--- config.mk ---
export PLATFORM = ihp-sg13g2
export DESIGN_NAME = dma_reg_burst_writer
export DESIGN_NICKNAME = d
export VERILOG_FILES = /design/src/rtl/dma_reg_burst_writer.sv
export SDC_FILE = /design/constraint.sdc
export NUM_CORES = 1
export LEC_CHECK = 0
export ABC_AREA = 0
export BUFFER_PORTS_ARGS = -buffer_cell sg13g2_buf_1
export CAP_MARGIN = 15
export CORE_MARGIN = 17
export CORE_UTILIZATION = 52
export DETAILED_ROUTE_END_ITERATION = 8
export PLACE_DENSITY = 0.85
export RECOVER_POWER = 50
export SLEW_MARGIN = 25
export SYNTH_ARGS = -nofsm -noshare
export SYNTH_HDL_FRONTEND = slang
export SYNTH_SLANG_ARGS = --single-unit
--- constraint.sdc ---
create_clock -name clk -period 1.1 [get_ports clk]
set_input_delay 0.165 -clock clk [delete_from_list [all_inputs] [get_ports clk]]
set_output_delay 0.165 -clock clk [all_outputs]
set_load 0.05 [all_outputs]
--- src/rtl/dma_reg_burst_writer.sv ---
// Burst sequencer: writes a stream of words into consecutive register-file entries.
// Optional free-running write counter output enabled by BURST_WORD_COUNTER_EN.
module dma_reg_burst_writer #(
    parameter int unsigned DATA_W = 32,
    parameter int unsigned IDX_W  = 5
) (
    input  logic              clk,
    input  logic              rst,
    input  logic              start,
    input  logic [IDX_W-1:0]  base_idx,
    input  logic [5:0]        length,
    input  logic              abort,
    input  logic [DATA_W-1:0] data_in,
    input  logic              data_valid,
    output logic              data_ready,
    output logic [IDX_W-1:0]  sel_mux,
    output logic              wr_en,
    output logic [DATA_W-1:0] wr_data,
    output logic              busy,
    output logic              done
`ifdef BURST_WORD_COUNTER_EN
    ,
    output logic [15:0]       word_count
`endif
);

    localparam int unsigned REM_W   = 6;
    localparam int unsigned MAX_LEN = 32;

    typedef enum logic [1:0] {
        IDLE,
        XFER,
        DONE
    } state_t;

    state_t             state, state_d;
    logic [IDX_W-1:0]   idx, idx_d;
    logic [REM_W-1:0]   rem, rem_d;
    logic [IDX_W-1:0]   sel_d;
    logic [DATA_W-1:0]  wr_data_d;
    logic               wr_en_d;
    logic               done_d;
    logic               beat;

    assign busy = (state != IDLE);

    // Next-state, counters and next values of the registered write port.
    always_comb begin
        state_d    = state;
        idx_d      = idx;
        rem_d      = rem;
        sel_d      = sel_mux;
        wr_data_d  = wr_data;
        wr_en_d    = 1'b0;
        done_d     = 1'b0;
        data_ready = 1'b0;
        beat       = 1'b0;
        case (state)
            IDLE: begin
                if (start && (length != '0)) begin
                    idx_d   = base_idx;
                    rem_d   = (length > REM_W'(MAX_LEN)) ? REM_W'(MAX_LEN) : length;
                    state_d = XFER;
                end
            end
            XFER: begin
                data_ready = !abort;
                beat       = data_valid && !abort;
                if (abort) begin
                    state_d = IDLE;
                end else if (beat) begin
                    sel_d     = idx;
                    wr_data_d = data_in;
                    wr_en_d   = 1'b1;
                    idx_d     = idx + 1'b1;
                    rem_d     = rem - 1'b1;
                    // Final word: done lines up with its write strobe.
                    if (rem == REM_W'(1)) begin
                        state_d = DONE;
                        done_d  = 1'b1;
                    end
                end
            end
            DONE:    state_d = IDLE;
            default: state_d = IDLE;
        endcase
    end

    always_ff @(posedge clk) begin
        if (rst) begin
            state   <= IDLE;
            idx     <= '0;
            rem     <= '0;
            sel_mux <= '0;
            wr_data <= '0;
            wr_en   <= 1'b0;
            done    <= 1'b0;
        end else begin
            state   <= state_d;
            idx     <= idx_d;
            rem     <= rem_d;
            sel_mux <= sel_d;
            wr_data <= wr_data_d;
            wr_en   <= wr_en_d;
            done    <= done_d;
        end
    end

`ifdef BURST_WORD_COUNTER_EN
    // Counts issued write strobes; only reset clears it.
    always_ff @(posedge clk) begin
        if (rst) begin
            word_count <= '0;
        end else if (wr_en) begin
            word_count <= word_count + 16'd1;
        end
    end
`endif

endmodule
==> results.py, run 1 <==
metrics = {
    "yosys": {
        "ys_types": 35,
        "syn_avg_cell_area_sq_um": 16.9,
        "synthCells": 273,
        "ys_seq_area_share_pct": 55.4,
        "synth_warnings": 1,
        "synth_area_sq_mm": 0.00460,
        "synth-main-ff-cell": "dfrbpq_1",
        "ys_ff_latch": 52,
    },
    "outcome": {
        "violations": "setup timing",
        "status": "finished with violations",
    },
    "placement": {
        "numPortBuffers": 88,
        "hpwl_mm": 7.62,
        "dp_cells": 425,
        "gp_congestion": 0.492,
    },
    "routing": {
        "routed_wl_mm": 9.51,
        "ant_nets": 0,
        "wl_metal4_microns": 373,
        "drc": 0,
        "vias_per_cell": 5.16,
        "route.metal3.wl_mm": 3.76,
        "drt-initial-drc-count": 110,
        "vias": 2325,
        "firstDrtPassIters": 4,
        "wl_per_cell_microns": 21.1,
        "metal2Wirelength_mm": 5.38,
    },
    "cells_and_area": {
        "antenna_cells": 0,
        "drive_gt1_share_pct": 12.6,
        "multi_input_area_sq_mm": 0.00179,
        "area_growth_pct": 31.3,
        "fin_nets": 497,
        "fill_cells": 428,
        "final-seq-area_sq_mm": 0.00255,
        "mostFrequentLayoutCell": "buf_1",
        "layout.cells.non_filler": 451,
        "layout_common_cells": "108 x buf_1, 74 x nand2_1, 52 x tiehi",
    },
    "pwr": {
        "ir_drop_v": 0.00712,
        "p_int_mw": 3.09,
        "p_leak_nw": 180,
        "powerDensity_mw_per_mm2": 621,
        "power.share.sequential_pct": 70.7,
        "power_switching_uw": 665,
        "clkPwrFrac_pct": 19.0,
        "combPwrFrac_pct": 10.3,
        "p_sw_share_pct": 17.7,
    },
    "cts": {
        "postCtsHoldBufs": 0,
        "clkSlewWorstSetupHoldPaths_ns": 0.05,
        "clk_latency_ns": 0.23,
        "clockRootBuffer": "buf_4",
        "cts_buffers": 9,
        "cts_tree": "built",
        "clock_path_buffers": 2,
        "htreeDepth": 3,
        "numClockSinks": 52,
    },
    "die": {
        "ios": 89,
        "initial_core_util_pct": 54.2,
        "core-area_sq_mm": 0.00849,
        "tap_cells": 0,
        "fp.dieH_microns": 128,
        "dieArea_sq_mm": 0.0164,
        "core.rowCount": 24,
        "die_w_microns": 128,
    },
    "timing": {
        "slew_headroom_pct": 90.7,
        "skew_ns": 0.00284,
        "holdWs_ns": 0.0974,
        "rsz0062_at_grt": "yes",
        "hold_viol_final": 0,
        "setup_ws_ns": -0.00433,
        "period_needed_ns": 1.10,
        "slew_viol_final": 0,
        "drv_fanout": 0,
        "fmax_mhz": 906,
        "setup_viol": 3,
        "min_period_over_period_pct": 100,
        "tightest_slew_ns": 0.233,
    },
    "global_routing": {
        "grt_max_degree": 9,
        "grt_util_all_layers_pct": 7.79,
        "grt_pass1_vias": 2366,
        "grt_pass1_wl_mm": 14.4,
        "overflow": 0,
        "antenna_found_initial": 0,
    },
    "worst_setup_path": {
        "worstSetupPathType": "register to register",
        "crit_slowest_cell": "dfrbpq_2",
        "startpoint_type": "register",
        "critical-path-top-delay-family": "simple AND/OR/NAND/NOR gates",
        "r2r_slack_ns": -0.004,
        "cp_data_arrival_time_ns": 1.22,
        "worstPathCellList": "nand2b_2 -> nor3_2 -> buf_1 -> a21oi_2 -> buf_8 -> o21ai_1 -> a21oi_1",
        "path_max_fanout": 6,
        "endpoint_kind": "register",
        "crit_required_ns": 1.21,
        "worst_path_largest_cell_delay_ns": 0.20,
        "critPathBufInv": 2,
    },
    "worst_hold_path": {
        "hold_class": "input pin to register",
    },
    "run": {
        "drv_cap": 0,
    },
}
==> per-stage QoR <==
stage	TNS [ns]	utilization, %	setup WS, ns	instance area (sq um)	total power, mW
after global routing	-0.827	71.1	-0.0697	6040	3.89
after global placement	0	66.3	0.0259	5630	3.03
after CTS	-0.00394	68.2	-0.00394	5790	3.74
final	-0.0109	71.1	-0.00433	6040	3.75
after floorplan	0	-	0.117	4980	2.93
after detailed placement	-0.000567	66.3	-0.000567	5630	3.04
==> power groups by stage <==
stage | sequential [mW] | combinational [mW] | clock, mW
3_3_place_gp | 2.69 | 0.345 | 0
3_5_place_dp | 2.69 | 0.352 | 0
4_1_cts | 2.65 | 0.355 | 0.741
6_report | 2.65 | 0.388 | 0.714
2_1_floorplan | 2.73 | 0.206 | 0
5_1_grt | 2.65 | 0.424 | 0.815
==> repair_timing <==
action / in CTS / in global routing
setup endpoints to repair: 20 / 41
setup buffers: 0 / 13
resized for setup: 4 / 29
pin swaps: 0 / 10
==> synthesized netlist by cell type, types with 2 or more instances <==
master     n  share of area [%]
a21o_1     2               0.55
a21oi_1   52                 10
a221oi_1   2               0.63
a22oi_1    4               0.94
and2_1     5               0.99
buf_1      5               0.79
buf_2      3               0.59
buf_8      9                4.6
dfrbpq_1  52                 55
inv_1      5               0.59
nand2_1   78                 12
nand3_1    2               0.39
nand3b_1   2               0.55
nor2_1    14                2.2
nor3_1     3               0.59
nor4_1     4               0.95
o21ai_1   10                2.0
or2_2      4               0.95
==> worst reg2reg max path: cells and delay by family, from the launching register on <==
family / cells / stage delay [ns]
AND/OR/NAND/NOR: 2 / 0.30
flip-flops: 1 / 0.20
buffers and inverters: 2 / 0.23
AO/OA/AOI/OAI: 3 / 0.26
==> per-layer routing <==
layer | part of all wire [%] | global-route usage [%] | vias up
Metal4 | 3.9 | 0.0870 | 0
Metal2 | 57 | 21.4 | 1003
Metal5 | 0 | 0 | -
Metal3 | 39 | 11.0 | 67
Metal1 | - | - | 1255
==> final cells by class <==
type	count	area share, %
multi-input cells	197	29.6
tie cells	52	6.25
clock buffers	9	2.16
inverters	5	0.451
flip-flops and latches	52	42.2
clock inverters	4	0.360
repair buffers	132	18.9
==> flip-flops by register name (all words and copies together), names as in the netlist <==
register  cells
rem           6
idx           5
sel_mux       5
wr_en         1
state         2
done          1
wr_data      32
==> cells by family (layout without fill, tap and decap cells) <==
logic type | after synthesis | after routing | share of synthesized area (%)
simple gates | 124 | 124 | 22.3
compound gates | 72 | 72 | 15.0
flops | 52 | 52 | 55.4
buf+inv | 23 | 150 | 6.90
other cells | 1 | 52 | 0.158
xor+xnor | 1 | 1 | 0.315
==> final timing paths <==
check | from | endpoint | cells past startpoint
hold / removal | data_in[9] | wr_data[9] | 3
setup reg to reg | state[1] | rem[4] | 7
setup / recovery | state[1] | rem[4] | 7
hold reg to reg | wr_data[0] | wr_data[0] | 2
Note: power is estimated with default switching activity, not from simulation.
==> run 2: changes to the inputs <==
--- a/config.mk
+++ b/config.mk
@@ -13,6 +13,7 @@
 export DETAILED_ROUTE_END_ITERATION = 8
 export PLACE_DENSITY = 0.85
 export RECOVER_POWER = 50
+export SETUP_SLACK_MARGIN = 0.15
 export SLEW_MARGIN = 25
 export SYNTH_ARGS = -nofsm -noshare
 export SYNTH_HDL_FRONTEND = slang
==> run 2 against run 1 <==
The run now ends clean. Clock-buffer cell count increased by 3. Global-route usage rose by 0.30 points. Total power increased by 3.8%. First-iteration DRC count is 41% higher. Routed wire length increased by 16%. Final area grew 9.6%. Via count up 8.0%. Cell count up 2.2%. Worst setup slack improved by 0.0067 ns. Combinational power grew 20%.
==> results.py, run 2 (same netlist as run 1, synthesis figures left out) <==
metrics = {
    "outcome": {
        "status": "finished clean",
    },
    "placement": {
        "numPortBuffers": 88,
        "placed_cell_area_sq_mm": 0.00558,
        "gp_congestion": 0.505,
        "hpwl_mm": 7.57,
    },
    "timing": {
        "min_period_over_period_pct": 99.8,
        "slew_headroom_pct": 90.0,
        "tightest_slew_ns": 0.252,
        "rsz0062_at_grt": "yes",
        "slew_viol_final": 0,
        "fmax_mhz": 911,
        "drv_fanout": 0,
        "hold_viol_final": 0,
        "period_needed_ns": 1.10,
        "skew_ns": 0.00487,
        "setup_viol": 0,
    },
    "global_routing": {
        "antenna_found_initial": 0,
        "grtUsagemetal4_pct": 0,
        "grt_pass1_vias": 2372,
        "busiest_layer": "Metal2",
        "grt_pass1_wl_mm": 15.0,
        "grtUsagemetal2_pct": 22.1,
        "grt_util_all_layers_pct": 8.10,
        "grt_util_metal3_pct": 11.5,
        "overflow": 0,
        "grt_max_degree": 9,
    },
    "cells_and_area": {
        "finalCoreUtilization_pct": 77.9,
        "largest-register": "wr_data",
        "stdcell_area_sq_mm": 0.00662,
        "reg.largest.list": "wr_data x32, rem x6",
        "area_growth_pct": 43.8,
        "antenna_cells": 0,
        "mostFrequentLayoutCell": "buf_1",
        "largest_reg_flops": 32,
        "fill_cells": 360,
        "fin_nets": 504,
        "drive_gt1_share_pct": 27.8,
        "layout_common_cells": "114 x buf_1, 52 x tiehi, 50 x dfrbpq_1",
    },
    "pwr": {
        "p_int_mw": 3.15,
        "ir_drop_v": 0.00414,
        "power.share.sequential_pct": 68.2,
        "powerDensity_mw_per_mm2": 589,
        "combPwrFrac_pct": 11.9,
        "clkPwrFrac_pct": 19.9,
        "p_leak_nw": 161,
        "finalPower_mw": 3.90,
        "power_switching_uw": 741,
        "p_sw_share_pct": 19.0,
    },
    "cts": {
        "clock_path_buffers": 2,
        "numClockSinks": 52,
        "clk_latency_ns": 0.23,
        "clkSlewWorstSetupHoldPaths_ns": 0.05,
        "cts_buffers": 9,
        "clockRootBuffer": "buf_4",
        "cts_tree": "built",
        "htreeDepth": 3,
    },
    "die": {
        "tap_cells": 0,
        "fp.dieH_microns": 128,
        "initial_core_util_pct": 54.2,
        "ios": 89,
        "dieArea_sq_mm": 0.0164,
        "core-area_sq_mm": 0.00849,
        "core.rowCount": 24,
        "die_w_microns": 128,
    },
    "worst_setup_path": {
        "r2r_start": "state[1]",
        "endpoint_kind": "register",
        "worstSetupPathType": "register to register",
        "critPathLaunch": "state[1]",
        "path_max_fanout": 8,
        "cp_data_arrival_time_ns": 1.20,
        "startpoint_type": "register",
        "crit_required_ns": 1.20,
    },
    "routing": {
        "drt-initial-drc-count": 155,
        "firstDrtPassIters": 4,
        "wl_per_cell_microns": 24.0,
        "ant_nets": 0,
        "vias_per_cell": 5.44,
        "drc": 0,
        "routed_wl_mm": 11.0,
        "vias": 2510,
    },
    "worst_hold_path": {
        "hp-start": "data_in[11]",
        "hold_class": "input pin to register",
    },
    "run": {
        "drv_cap": 0,
    },
}
## run 2: metal layers
metal	wire length (microns)	vias up
Metal5	0	-
Metal1	-	1280
Metal3	4390	77
Metal2	6200	1153
Metal4	458	0
## run 2: power groups by stage
stage | clock network [mW] | logic (mW) | registers (mW)
after floorplan | 0 | 0.206 | 2.73
after detailed placement | 0 | 0.337 | 2.69
after CTS | 0.777 | 0.367 | 2.65
final | 0.776 | 0.464 | 2.66
after global routing | 0.855 | 0.503 | 2.66
after global placement | 0 | 0.330 | 2.69
## run 2: final cells by class
type | count | area (sq um) | share of cell area [%]
Sequential cell | 52 | 2550 | 38.6
Multi-Input combinational cell | 197 | 2100 | 31.7
Clock buffer | 12 | 152 | 2.30
Clock inverter | 4 | 21.8 | 0.329
Timing Repair Buffer | 139 | 1390 | 21.0
Tie cell | 52 | 377 | 5.70
Inverter | 5 | 27.2 | 0.411
## run 2: path summary, 6_finish.rpt
check	depth (start not counted)	end	slack [ns]
worst max-delay path	8	wr_data[22]	0.002
worst min register to register	2	wr_data[29]	0.30
worst min-delay path	3	wr_data[11]	0.09
worst max register to register	8	wr_data[22]	0.002
## run 2: what timing repair did
action,in CTS,in global routing
gates cloned,0,0
hold buffers,0,0
pin swaps,6,39
endpoints found under the setup margin,46,53
resized for setup,33,95
setup buffers,12,9
## run 2: worst max-delay path, stage by stage (launching register included)
cell      delay (ns)
dfrbpq_2        0.20
nand2b_2        0.13
nor3_2          0.11
buf_2           0.13
buf_2           0.09
buf_8           0.09
buf_16          0.08
nand2_2         0.04
a21oi_1         0.09
## run 2: stage by stage
step | setup TNS [ns] | cells | setup WS, ns | hold slack [ns]
floorplan | 0 | 324 | 0.126 | 0.266
global placement | 0 | 424 | 0.0554 | 0.281
detailed placement | -0.0476 | 424 | -0.0476 | 0.287
finish | 0 | 461 | 0.00237 | 0.0912
CTS | 0 | 452 | 0.0728 | 0.0873
global route | -0.491 | 461 | -0.0560 | 0.0725
==> run 3: changes to the inputs <==
--- a/config.mk
+++ b/config.mk
@@ -11,7 +11,7 @@
 export CORE_MARGIN = 17
 export CORE_UTILIZATION = 52
 export DETAILED_ROUTE_END_ITERATION = 8
-export PLACE_DENSITY = 0.85
+export PLACE_DENSITY_LB_ADDON = 0.3
 export RECOVER_POWER = 50
 export SETUP_SLACK_MARGIN = 0.15
 export SLEW_MARGIN = 25
==> run 3 against run 2 <==
Hold slack improved by 0.0083 ns. Final area rose by 0.69%. Core utilization rose by 0.53 points. Die area did not move. Clock-buffer cell count did not move. Cell count fell by 0.87%. Sequential cell count did not move. Global-route usage barely moved. Clock power fell by 3.0%. First-iteration DRC count fell by 15%. Largest cell class unchanged. Largest power group unchanged. Highest routed layer is now Metal5.
==> results.py, run 3 (same netlist as run 1, synthesis figures left out) <==
metrics = {
    "outcome": {
        "status": "finished clean",
    },
    "worst_setup_path": {
        "worst_path_largest_cell_delay_ns": 0.20,
        "critPathLaunch": "state[1]",
        "cp_data_arrival_time_ns": 1.17,
        "worstRegToRegCells": 7,
        "endpoint_kind": "register",
        "r2r_slack_ns": 0.04,
        "crit_top_cell": "buf_1",
        "crit_required_ns": 1.20,
        "cp.depth": 7,
        "path_max_fanout": 8,
        "endpoint": "wr_data[21]",
        "crit_slowest_cell": "dfrbpq_2",
        "worstPathCellList": "buf_1 -> nor2b_2 -> nand3b_1 -> buf_1 -> buf_2 -> nand2_1 -> a21oi_2",
        "worstSetupPathType": "register to register",
        "critical-path-top-delay-family": "buffers and inverters",
        "timing.rr.end": "wr_data[21]",
        "critPathBufInv": 3,
        "startpoint_type": "register",
        "r2r_start": "state[1]",
    },
    "cts": {
        "clkSlewWorstSetupHoldPaths_ns": 0.05,
        "clk_latency_ns": 0.23,
        "clockRootBuffer": "buf_4",
        "clock_path_buffers": 2,
        "cts_tree": "built",
        "numClockSinks": 52,
        "htreeDepth": 3,
        "cts_buffers": 9,
    },
    "placement": {
        "place_ws_ns": 0.0579,
        "numPortBuffers": 88,
        "hpwl_mm": 7.41,
        "gp_congestion": 0.510,
        "placed_cell_area_sq_mm": 0.00560,
    },
    "routing": {
        "routed_wl_mm": 10.2,
        "firstDrtPassIters": 4,
        "drc": 0,
        "drt-initial-drc-count": 131,
        "vias": 2294,
        "wl_per_cell_microns": 22.3,
        "ant_nets": 0,
        "vias_per_cell": 5.02,
    },
    "die": {
        "die_w_microns": 128,
        "core-area_sq_mm": 0.00849,
        "tap_cells": 0,
        "dieArea_sq_mm": 0.0164,
        "fp.dieH_microns": 128,
        "core.rowCount": 24,
        "ios": 89,
        "initial_core_util_pct": 54.2,
    },
    "cells_and_area": {
        "area_growth_pct": 44.8,
        "mostFrequentLayoutCell": "buf_1",
        "fin_nets": 500,
        "largest-register": "wr_data",
        "layout_common_cells": "110 x buf_1, 52 x tiehi, 50 x dfrbpq_1",
        "final-seq-area_sq_mm": 0.00255,
        "stdcell_area_sq_mm": 0.00666,
        "finalCoreUtilization_pct": 78.5,
        "multi_input_area_sq_mm": 0.00214,
        "reg.largest.list": "wr_data x32, rem x6",
        "fill_cells": 366,
        "antenna_cells": 0,
        "largest_reg_flops": 32,
        "drive_gt1_share_pct": 30.2,
    },
    "global_routing": {
        "antenna_found_initial": 0,
        "grt_pass1_vias": 2435,
        "overflow": 0,
        "grt_max_degree": 9,
        "grt_util_all_layers_pct": 8.13,
        "grtUsagemetal2_pct": 21.5,
        "grtUsagemetal4_pct": 0,
        "grt_pass1_wl_mm": 15.0,
        "grt_util_metal3_pct": 12.2,
        "busiest_layer": "Metal2",
    },
    "timing": {
        "slew_headroom_pct": 90.1,
        "fmax_mhz": 940,
        "rsz0062_at_grt": "yes",
        "hold_viol_final": 0,
        "drv_fanout": 0,
        "setup-tns-final_ns": 0,
        "slew_viol_final": 0,
        "tightest_slew_ns": 0.249,
        "skew_ns": 0.00449,
        "setup_ws_ns": 0.0359,
        "min_period_over_period_pct": 96.7,
        "setup_viol": 0,
        "period_needed_ns": 1.06,
    },
    "pwr": {
        "ir_drop_v": 0.00874,
        "p_leak_nw": 159,
        "powerDensity_mw_per_mm2": 580,
        "finalPower_mw": 3.86,
    },
    "worst_hold_path": {
        "hold_class": "input pin to register",
    },
    "run": {
        "drv_cap": 0,
    },
}
-- run 3: cell types whose count changed in the layout (fill, tap and decap cells not counted), sizes merged --
| cell | delta |
|---|---|
| buf | -4 |
-- run 3: final cells by class --
type | instances | area share, %
flip-flops and latches | 52 | 38.3
multi-input cells | 197 | 32.1
repair buffers | 135 | 20.9
tie cells | 52 | 5.66
clock buffers | 12 | 2.29
inverters | 5 | 0.408
clock inverters | 4 | 0.327
-- run 3: how the worst min path moves through the flow --
| stage | endpoint | start | depth (start not counted) |
|---|---|---|---|
| 2_1_floorplan | wr_data[16] | data_in[16] | 2 |
| 3_3_place_gp | wr_data[9] | wr_data[9] | 2 |
| 3_5_place_dp | wr_data[7] | wr_data[7] | 2 |
| 4_1_cts | wr_data[0] | data_in[0] | 3 |
| 5_1_grt | wr_data[0] | data_in[0] | 3 |
| 6_report | wr_data[0] | data_in[0] | 3 |
-- run 3: power by group --
group / switching, mW / total, mW / internal, mW
Combinational: 0.266 / 0.456 / 0.190
Clock: 0.409 / 0.753 / 0.343
Sequential: 0.0308 / 2.65 / 2.62
Total: 0.707 / 3.86 / 3.16
-- run 3: metrics by stage --
step	hold slack, ns	std cells
floorplan	0.266	324
global placement	0.282	427
detailed placement	0.286	427
CTS	0.0814	452
global route	0.0743	457
finish	0.0996	457
-- run 3: repair_timing --
item                                    CTS  global route
setup buffers                             9             5
endpoints found under the setup margin   49            51
resized for setup                        85            52
pin swaps                                54            46
hold buffers                              0             0
hold endpoints to repair                  0             0
-- run 3: tightest hold or removal path: stages --
cell and delay, ns:
buf_1 0.06, nand2_2 0.04, a21oi_2 0.04
-- run 3: layer usage --
layer   up-vias  routed length (microns)
Metal1     1269                        -
Metal2      991                     5980
Metal3       30                     4040
Metal4        4                      162
Metal5        -                       21
